## src/rtl/k12a_fetch_sequencer.sv

```systemverilog
// Instruction-fetch sequencer: owns the PC, fetches the high then low instruction byte,
// and waits in EXEC for the execute stage before fetching again, jumping or halting.
module k12a_fetch_sequencer #(
   parameter logic [15:0] RESET_PC = 16'h0000
) (
   input  logic        clock,
   input  logic        reset_n,
   input  logic        mem_ready,
   input  logic        exec_done,
   input  logic        jump_en,
   input  logic [15:0] jump_addr,
   input  logic        halt_req,
   input  logic        resume,
   output logic [15:0] addr_out,
   output logic        addr_drive,
   output logic        mem_rd,
   output logic        inst_high_store,
   output logic        inst_low_store,
   output logic        inst_valid,
   output logic        halted,
   output logic [15:0] pc
);

   typedef enum logic [2:0] {
      ST_START    = 3'd0,
      ST_FETCH_HI = 3'd1,
      ST_FETCH_LO = 3'd2,
      ST_EXEC     = 3'd3,
      ST_HALTED   = 3'd4
   } state_t;

   state_t      state;
   state_t      state_nxt;
   logic [15:0] pc_nxt;

   always_ff @(posedge clock or negedge reset_n) begin
      if (!reset_n) begin
         state <= ST_START;
         pc    <= RESET_PC;
      end else begin
         state <= state_nxt;
         pc    <= pc_nxt;
      end
   end

   // START exists so that a strobe cannot fire in the cycle reset deasserts.
   always_comb begin
      state_nxt       = state;
      pc_nxt          = pc;
      addr_out        = 16'h0000;
      addr_drive      = 1'b0;
      mem_rd          = 1'b0;
      inst_high_store = 1'b0;
      inst_low_store  = 1'b0;
      inst_valid      = 1'b0;
      halted          = 1'b0;
      case (state)
         ST_START: begin
            state_nxt = ST_FETCH_HI;
         end
         ST_FETCH_HI: begin
            addr_out   = pc;
            addr_drive = 1'b1;
            mem_rd     = 1'b1;
            if (mem_ready) begin
               inst_high_store = 1'b1;
               pc_nxt          = pc + 16'd1;
               state_nxt       = ST_FETCH_LO;
            end
         end
         ST_FETCH_LO: begin
            addr_out   = pc;
            addr_drive = 1'b1;
            mem_rd     = 1'b1;
            if (mem_ready) begin
               inst_low_store = 1'b1;
               pc_nxt         = pc + 16'd1;
               state_nxt      = ST_EXEC;
            end
         end
         ST_EXEC: begin
            inst_valid = 1'b1;
            if (exec_done) begin
               if (jump_en) begin
                  pc_nxt = jump_addr;
               end
               state_nxt = halt_req ? ST_HALTED : ST_FETCH_HI;
            end
         end
         ST_HALTED: begin
            halted = 1'b1;
            if (resume) begin
               state_nxt = ST_FETCH_HI;
            end
         end
         default: begin
            state_nxt = ST_START;
         end
      endcase
   end

endmodule

```

## config.mk

```make
export PLATFORM = ihp-sg13g2
export DESIGN_NAME = k12a_fetch_sequencer
export DESIGN_NICKNAME = d
export VERILOG_FILES = /design/src/rtl/k12a_fetch_sequencer.sv
export SDC_FILE = /design/constraint.sdc
export NUM_CORES = 1
export LEC_CHECK = 0
export BUFFER_PORTS_ARGS = -buffer_cell sg13g2_buf_4
export CORE_UTILIZATION = 40
export DETAILED_ROUTE_END_ITERATION = 16
export GPL_TIMING_DRIVEN = 0
export PLACE_DENSITY_LB_ADDON = 0.3
export SLEW_MARGIN = 0
export SYNTH_ARGS = -nofsm -noshare
export SYNTH_HDL_FRONTEND = slang
export SYNTH_SLANG_ARGS = --single-unit
```

## constraint.sdc

```tcl
create_clock -name clock -period 1.1 [get_ports clock]
set_input_delay 0.11 -clock clock [delete_from_list [all_inputs] [get_ports clock]]
set_output_delay 0.11 -clock clock [all_outputs]
set_load 0.05 [all_outputs]
```

==> results of run 1 <==
-- synthesized netlist by cell type (3+ instances only) --
master     n
nand2_1    7
nor2_1    11
and2_1    10
and3_1     3
buf_2      8
nand4_1    6
nand2b_1   5
a22oi_1    9
a21o_1     5
nand3_1   10
inv_1     11
nor3_1     5
o21ai_1   25
dfrbpq_1  19
buf_4      3
a21oi_1   16
-- per-stage QoR --
step           utilization (%)  cell area [um^2]
6_report                 86.73              4754
5_1_grt                  86.73              4754
4_1_cts                  82.65              4531
3_5_place_dp             62.40              3420
3_3_place_gp             60.41              3311
2_1_floorplan                -              2440
-- critical path, delay by kind of cell (launching register included) --
| family | cells | cell delay, ps |
|---|---|---|
| AO/OA/AOI/OAI | 2 | 180 |
| buffers and inverters | 5 | 460 |
| flip-flops | 1 | 210 |
| AND/OR/NAND/NOR | 3 | 370 |
-- layout make-up --
| cell class | instances | area, um^2 |
|---|---|---|
| inverter | 12 | 72.58 |
| clock buffer | 6 | 79.83 |
| clock inverter | 1 | 5.443 |
| timing repair buffer | 124 | 2059 |
| sequential | 19 | 958.0 |
| fill | 162 | 727.6 |
| buffer | 7 | 194.1 |
| multi-input combinational | 124 | 1384 |
-- state kept, by name, indices dropped and copies added, names as in the netlist --
signal / cells
state: 3
pc: 16
-- placed cells by master, fill, tap and decap left out, drive strengths merged, types with 2 or more instances in the layout --
master / n
and3: 3
nor3: 6
inv: 13
and2: 10
nand2b: 5
a21oi: 16
nand2: 7
nor2: 11
nand3: 10
o21ai: 25
mux2: 3
a21o: 5
and4: 2
dfrbpq: 19
or2: 3
a22oi: 9
buf: 137
nand4: 6
-- path summary, 6_finish.rpt --
path / cells past startpoint / slack (ps) / end / startpoint
max: 10 / -230 / pc[15]$_DFFE_PN0P_ / state[0]$_DFFE_PN0P_
max in group asynchronous: 3 / 380 / pc[4]$_DFFE_PN0P_ / reset_n
min: 3 / 120 / pc[0]$_DFFE_PN0P_ / jump_addr[0]
max reg2reg: 10 / -230 / pc[15]$_DFFE_PN0P_ / state[0]$_DFFE_PN0P_
min in group asynchronous: 2 / 260 / state[2]$_DFFE_PN0P_ / reset_n
min reg2reg: 2 / 330 / pc[5]$_DFFE_PN0P_ / pc[5]$_DFFE_PN0P_
-- kinds of logic after synthesis --
logic type / count (synthesis)
xor gates and xnor gates: 1
AOI/OAI and AO/OA: 55
buffers and inverters: 25
muxes: 3
DFF: 19
and+or+nand+nor: 65
-- per-layer routing --
metal	vias to the layer above	GRT usage [%]
Metal3	164	14.64
Metal4	5	1.156
Metal5	-	0
Metal2	900	27.09
Metal1	857	-
-- what timing repair did --
action,CTS,global route
pin swaps,24,14
setup buffers,46,13
hold buffers,0,0
endpoints found under the setup margin,39,41
gates resized for setup,100,45
==> metrics.md, run 1 <==
| Metric | Value |
|---|---|
| ANT cells | `0` |
| Cell taking the most area after synthesis | `dfrbpq_1` |
| Max Fclk | `752.5 MHz` |
| CP endpoint kind | `flip-flop` |
| WL Metal3 | `3.826 mm` |
| CP arrival | `1390 ps` |
| Most frequent CP cell | `buf_8` |
| Fin crit share | `120.8%` |
| GRT Residual Overflow | `0` |
| Wire per inst | `33.38 um` |
| Initial Util | `42.87%` |
| IO buf count | `60` |
| Clock net sink count | `19` |
| RSZ-0062 raised after global routing | `true` |
| Metal2 WL | `4.859 mm` |
| Setup TNS | `-5818 ps` |
| Crit Path Category | `flip-flop to flip-flop` |
| Row cnt | `19` |
| Cell Area, Synth | `2350 um^2` |
| Core area | `5481 um^2` |
| CTS clock-pin slew for the worst setup and hold paths | `50 ps` |
| DR top layer | `Metal5` |
| Slew @ Worst Pin | `265.7 ps` |
| Top_reg_cell synth | `dfrbpq_1` |
| Slowest CP cell | `dfrbpq_2` |
| Initial antenna violation count | `0` |
| DRC viols | `0` |
| Nets | `316` |
| Hold Vio Cnt, Final | `0` |
| Vias in the first global route | `1,874` |
| Via count | `1,926` |
| CP Launch Type | `flip-flop` |
| DR iter-0 viols | `245` |
| Largest family of logic cells by synthesized area | `simple AND/OR/NAND/NOR gates` |
| Non-Filler Instances | `293` |
| ANT nets after route | `0` |
| Post-synthesis cell type count | `27` |
| Top post-synthesis cells by area | `dfrbpq_1, o21ai_1, a21oi_1, a22oi_1, and2_1` |
| 1st-pass router iterations | `4` |
| Min Hold Slack | `122.0 ps` |
| First-pass GRT wire length | `13.67 mm` |
| Net count after synthesis | `191` |
| Max incr delay on CP | `210 ps` |
| Die X | `111.6 um` |
| Seq cells post-synth | `19` |
| Clk_skew | `8.992 ps` |
| Max Cap Viol | `0` |
| Post-synthesis xor/xnor area fraction | `0.6179%` |
| Root buf cell | `buf_4` |
| Metal4 routed WL | `1.078 mm` |
| Fin. max-slew vios | `0` |
| Simple-Gate Fraction of Synth Area | `26.26%` |
| CTS Buf Count | `5` |
| Final WS setup | `-228.9 ps` |
| Gpl congestion | `0.5330` |
| Period minus WS final | `1329 ps` |
| Avg Vias per Cell | `6.573` |
| CTS tree | `built` |
| Die ar. | `12,460 um^2` |
| Syn Area/Cell | `13.99 um^2` |
| Compound-Gate Fraction of Synth Area | `22.69%` |
| CP max FO | `8` |
| Largest net degree at the start of global routing | `9` |
| Area Growth Syn to Fin | `102.3%` |
| Relative slew slack | `89.40%` |
| Failing checks | `setup timing` |
| Max-fanout violation count | `0` |
| Share of cells above drive strength 1 | `57.68%` |
| Worst-skew pair later-pin latency | `190 ps` |
| Min-Delay Path Class | `primary input to flip-flop` |
| Mapped Cells | `168` |
| CTS max path bufs | `2` |
| Gr usage total | `10.29%` |
| # IOs | `61` |
| Area share of the largest cell type after synthesis | `39.62%` |
| Final setup vio count | `38` |
| Hpwl dp | `5.224 mm` |
| CP cell instances | `buf_8, buf_8, nand2b_1, and3_1, nor3_2, buf_1, buf_2, buf_8, o21ai_1, a22oi_1` |
| Detailed Route WL | `9.780 mm` |
| # Taps | `0` |
| Sequential share of the synthesized area | `39.62%` |
| Mux cell area share after synthesis | `2.394%` |
| Count of placed standard cells including taps | `243` |
| Yosys warns | `1` |
| Critical Path RT | `1160 ps` |
| Chip height | `111.6 um` |
| Status | `finished, violations left` |
| CTS H-Tree Depth | `2` |
| DP Worst Slack | `-718.2 ps` |
Power of run 1 is left out: the tool's default activity adds up to more than one toggle a clock period on the data nets, which glitch-free logic cannot reach.
==> run 2: changes to the inputs <==
--- a/config.mk
+++ b/config.mk
@@ -6,6 +6,7 @@
 export NUM_CORES = 1
 export LEC_CHECK = 0
 export BUFFER_PORTS_ARGS = -buffer_cell sg13g2_buf_4
+export CORE_ASPECT_RATIO = 0.9
 export CORE_UTILIZATION = 40
 export DETAILED_ROUTE_END_ITERATION = 16
 export GPL_TIMING_DRIVEN = 0
==> run 2 against run 1 <==
  * The run still ends with setup timing unresolved
  * Routed wire length fell by 3.2%
  * Worst hold slack got worse by 13 ps
  * Fmax fell by 0.68%
  * Clock skew barely moved
  * Setup slack got worse by 9.1 ps
  * Highest routed layer unchanged
==> metrics.md, run 2 (synthesis gave the netlist of run 1 again) <==
| Metric | Value |
|---|---|
| Status | `finished, violations left` |
| Failing checks | `setup timing` |
| Via count | `1,894` |
| Share of cells above drive strength 1 | `52.68%` |
| Relative slew slack | `89.81%` |
| Worst-skew pair later-pin latency | `190 ps` |
| Max Cap Viol | `0` |
| Period minus WS final | `1338 ps` |
| Gpl congestion | `0.5172` |
| CTS tree | `built` |
| Hpwl dp | `5.112 mm` |
| Min Hold Slack | `109.0 ps` |
| Initial antenna violation count | `0` |
| Core area | `5454 um^2` |
| Max Fclk | `747.4 MHz` |
| Most frequent CP cell | `buf_8` |
| Die X | `115.8 um` |
| Critical Path RT | `1150 ps` |
| Fin. max-slew vios | `0` |
| CTS Buf Count | `5` |
| CP cell instances | `buf_8, buf_8, nand2b_1, and3_1, nor3_2, buf_2, buf_8, buf_8, o21ai_1, a22oi_1` |
| Avg Vias per Cell | `6.356` |
| Initial Util | `43.08%` |
| Hold-fix buffers, CTS | `0` |
| # IOs | `61` |
| Max-fanout violation count | `0` |
| CP Launch Type | `flip-flop` |
| Fin crit share | `121.6%` |
| Final setup vio count | `39` |
| Clk_skew | `8.957 ps` |
| GRT Residual Overflow | `0` |
| IO buf count | `60` |
| Root buf cell | `buf_4` |
| Wire per inst | `31.76 um` |
| CP endpoint kind | `flip-flop` |
| Largest register by flop count | `pc` |
| Hold Vio Cnt, Final | `0` |
| Detailed Route WL | `9.465 mm` |
| Row cnt | `18` |
| Largest registers | `pc: 16 flops, state: 3 flops` |
| Slew @ Worst Pin | `255.6 ps` |
| Vias in the first global route | `1,871` |
| CP arrival | `1390 ps` |
| CTS max path bufs | `2` |
| Most common cell after layout, fill and taps aside | `buf_4` |
| Setup TNS | `-5985 ps` |
| CTS clock-pin slew for the worst setup and hold paths | `40 ps` |
| 1st-pass router iterations | `4` |
| Clock net sink count | `19` |
| Final WS setup | `-237.9 ps` |
| DRC viols | `0` |
| Area Growth Syn to Fin | `101.9%` |
| Chip height | `107.7 um` |
| Max incr delay on CP | `210 ps` |
| # Taps | `0` |
| Nets | `320` |
| Gr usage total | `10.27%` |
| Min-Delay Path Class | `primary input to flip-flop` |
| Crit Path Category | `flip-flop to flip-flop` |
| Count of placed standard cells including taps | `243` |
| CTS H-Tree Depth | `2` |
| Slowest CP cell | `dfrbpq_2` |
| Commonest cells after routing, fill and taps aside | `buf_4, buf_1, buf_8` |
| First-pass GRT wire length | `13.81 mm` |
| RSZ-0062 raised after global routing | `true` |
| ANT nets after route | `0` |
| Non-Filler Instances | `298` |
| CP max FO | `3` |
| ANT cells | `0` |
| Largest net degree at the start of global routing | `9` |
| DR iter-0 viols | `212` |
| Max reg flops | `16` |
| Die ar. | `12,470 um^2` |
[run 2: per-stage QoR]
step	utilization [%]	cell area, um^2	setup WS (ps)
floorplan	-	2440	-78.50
global placement	60.71	3311	-190.5
detailed placement	62.71	3420	-690.3
CTS	82.87	4520	-227.9
global route	86.99	4745	-279.0
finish	86.99	4745	-237.9
[run 2: final timing paths]
path | startpoint | to | slack [ps] | cells after the start
max reg2reg | state[0]$_DFFE_PN0P_ | pc[4]$_DFFE_PN0P_ | -240 | 10
min in group asynchronous | reset_n | pc[9]$_DFFE_PN0P_ | 360 | 2
min | halt_req | state[2]$_DFFE_PN0P_ | 110 | 3
min reg2reg | pc[10]$_DFFE_PN0P_ | pc[10]$_DFFE_PN0P_ | 330 | 2
max in group asynchronous | reset_n | pc[2]$_DFFE_PN0P_ | 540 | 3
max | state[0]$_DFFE_PN0P_ | pc[4]$_DFFE_PN0P_ | -240 | 10
[run 2: critical path, delay by kind of cell (launching register included)]
family / cells / cell delay, ps
AND/OR/NAND/NOR: 3 / 380
buffers and inverters: 5 / 450
flip-flops: 1 / 210
AO/OA/AOI/OAI: 2 / 170
[run 2: metal layers]
layer	global-route usage (%)	vias up	routed length, um
Metal1	-	868	-
Metal2	28.07	884	4503
Metal3	14.35	140	4046
Metal4	1.215	2	900
Metal5	0	-	14
[run 2: repair_timing]
item,4_1_cts,5_1_grt
gates resized for setup,96,28
pin swaps,12,19
cloned,0,0
setup buffers,36,22
endpoints found under the setup margin,39,40
[run 2: area by class of cell]
type | count | area, um^2
buffer | 9 | 248.6
multi-input combinational | 124 | 1341
fill | 159 | 709.4
inverter | 12 | 72.58
clock buffer | 7 | 87.09
sequential | 19 | 958.0
clock inverter | 1 | 5.443
timing repair buffer | 126 | 2032
Power of run 2 is left out for the same reason.
==> run 3: changes to the inputs <==
--- a/config.mk
+++ b/config.mk
@@ -7,10 +7,10 @@
 export LEC_CHECK = 0
 export BUFFER_PORTS_ARGS = -buffer_cell sg13g2_buf_4
 export CORE_ASPECT_RATIO = 0.9
-export CORE_UTILIZATION = 40
+export CORE_UTILIZATION = 25
 export DETAILED_ROUTE_END_ITERATION = 16
 export GPL_TIMING_DRIVEN = 0
-export PLACE_DENSITY_LB_ADDON = 0.3
+export PLACE_DENSITY_LB_ADDON = 0.05
 export SLEW_MARGIN = 0
 export SYNTH_ARGS = -nofsm -noshare
 export SYNTH_HDL_FRONTEND = slang
==> run 3 against run 2 <==
  * The flow still finishes with violations (setup timing)
  * Routed wire length fell by 12%
  * Count of clock-buffer cells in the layout stayed put
  * Via count down 11%
  * Fmax rose by 13%
  * Core utilization down 35 points
  * Critical endpoint is now state[1]$_DFFE_PN0P_
  * Final area fell by 2.1%
  * Sequential cell count unchanged
  * Die area up 40%
  * Sequential share of layout area rose by 0.44 points
  * Critical path depth down 1
  * Setup slack improved by 150 ps
==> metrics.md, run 3 (synthesis gave the netlist of run 1 again) <==
| Metric | Value |
|---|---|
| Gpl congestion | `0.5161` |
| RSZ-0062 raised after global routing | `true` |
| Fin crit share | `107.8%` |
| Initial antenna violation count | `0` |
| CTS max path bufs | `2` |
| Largest registers | `pc: 16 flops, state: 3 flops` |
| Final WS setup | `-86.25 ps` |
| DP Worst Slack | `-765.5 ps` |
| Largest net degree at the start of global routing | `9` |
| DRC viols | `0` |
| Share of cells above drive strength 1 | `52.03%` |
| FF+latch area | `958.0 um^2` |
| Final setup vio count | `38` |
| Hold Vio Cnt, Final | `0` |
| Failing checks | `setup timing` |
| Slew @ Worst Pin | `254.0 ps` |
| Max reg flops | `16` |
| CTS tree | `built` |
| Max Cap Viol | `0` |
| Worst r2r src | `state[0]$_DFFE_PN0P_` |
| Wire per inst | `28.29 um` |
| Commonest cells after routing, fill and taps aside | `buf_4, buf_8, buf_1` |
| Critical Path RT | `1170 ps` |
| Area Growth Syn to Fin | `97.61%` |
| Die ar. | `17,420 um^2` |
| CP arrival | `1250 ps` |
| # Taps | `0` |
| ANT cells | `0` |
| Max-fanout violation count | `0` |
| CP endpoint kind | `flip-flop` |
| Metal2 WL | `4.417 mm` |
| Root buf cell | `buf_4` |
| Hold Crit Depth | `3` |
| DR iter-0 viols | `79` |
| Period minus WS final | `1186 ps` |
| First-pass GRT wire length | `12.74 mm` |
| 1st-pass router iterations | `4` |
| WL Metal3 | `3.844 mm` |
| Fin. max-slew vios | `0` |
| Status | `finished, violations left` |
| Multi-input logic area | `1326 um^2` |
| Hpwl dp | `6.015 mm` |
| Initial Util | `26.56%` |
| Core area | `8847 um^2` |
| Metal4 routed WL | `112 um` |
| Clk_skew | `11.06 ps` |
| CP max FO | `3` |
| Final core occ | `52.48%` |
| Max Fclk | `843.0 MHz` |
| CTS H-Tree Depth | `2` |
| Row cnt | `23` |
| R2R Setup Slk | `-90 ps` |
| ANT nets after route | `0` |
| Die X | `137.2 um` |
| Gr usage total | `6.602%` |
| Most common cell after layout, fill and taps aside | `buf_4` |
| Clock net sink count | `19` |
| Worst Hold End | `pc[0]$_DFFE_PN0P_` |
| Via count | `1,682` |
| Non-Filler Instances | `296` |
| Hold-fix buffers, CTS | `0` |
| CTS Buf Count | `5` |
| Fillers | `491` |
| Vias in the first global route | `1,750` |
| CTS clock-pin slew for the worst setup and hold paths | `40 ps` |
| Setup TNS | `-2336 ps` |
| Hold Crit Start | `jump_addr[0]` |
| IO buf count | `60` |
| Avg Vias per Cell | `5.682` |
| CP Launch Type | `flip-flop` |
| GRT Residual Overflow | `0` |
| Crit Path Category | `flip-flop to flip-flop` |
| Largest register by flop count | `pc` |
| Detailed Route WL | `8.374 mm` |
| # IOs | `61` |
| Count of placed standard cells including taps | `243` |
| Nets | `318` |
| Relative slew slack | `89.87%` |
| Worst-skew pair later-pin latency | `190 ps` |
| Chip height | `127.0 um` |
| Worst R2R End | `state[1]$_DFFE_PN0P_` |
| R2r worst-path depth | `9` |
| Min-Delay Path Class | `primary input to flip-flop` |
run 3: layout make-up:
class / instances / area share [%]
Buffer: 9 / 4.416
Clock buffer: 7 / 1.876
Timing Repair Buffer: 124 / 42.83
Clock inverter: 1 / 0.1172
Sequential cell: 19 / 20.63
Multi-Input combinational cell: 124 / 28.57
Inverter: 12 / 1.563
run 3: per-stage QoR:
| stage | hold WS (ps) | cell area, um^2 |
|---|---|---|
| after floorplan | 207.0 | 2440 |
| after global placement | 289.7 | 3311 |
| after detailed placement | 291.0 | 3420 |
| after CTS | 93.42 | 4502 |
| after global routing | 104.9 | 4643 |
| final | 95.60 | 4643 |
run 3: per-layer routing:
layer / GRT usage (%) / vias up / share of wire [%]
Metal1: - / 866 / -
Metal2: 16.66 / 794 / 53
Metal3: 10.62 / 22 / 46
Metal4: 0 / 0 / 1.3
Metal5: 0 / - / 0
run 3: how the worst max path moves through the flow:
stage | startpoint | slack (ps) | end
3_5_place_dp | state[1]$_DFFE_PN0P_ | -770 | addr_out[3]
4_1_cts | state[0]$_DFFE_PN0P_ | -240 | addr_out[14]
5_1_grt | pc[0]$_DFFE_PN0P_ | -150 | pc[15]$_DFFE_PN0P_
2_1_floorplan | pc[0]$_DFFE_PN0P_ | -80 | pc[15]$_DFFE_PN0P_
3_3_place_gp | pc[0]$_DFFE_PN0P_ | -220 | pc[15]$_DFFE_PN0P_
6_report | state[0]$_DFFE_PN0P_ | -90 | state[1]$_DFFE_PN0P_
run 3: repair_timing:
item                                   CTS  global route
gates cloned                             0             0
endpoints found under the hold margin    0             0
pin swaps                               20            16
setup endpoints to repair               39            41
resized for setup                      101            24
setup buffers                           39            17
run 3: worst max-delay path, stage by stage, from the launching register on:
cell	delay, ps
dfrbpq_2	200
buf_2	100
buf_8	80
buf_8	70
buf_8	70
nand2_1	30
and2_1	100
a21oi_2	50
o21ai_1	170
mux2_1	200
Power of run 3 is left out for the same reason.
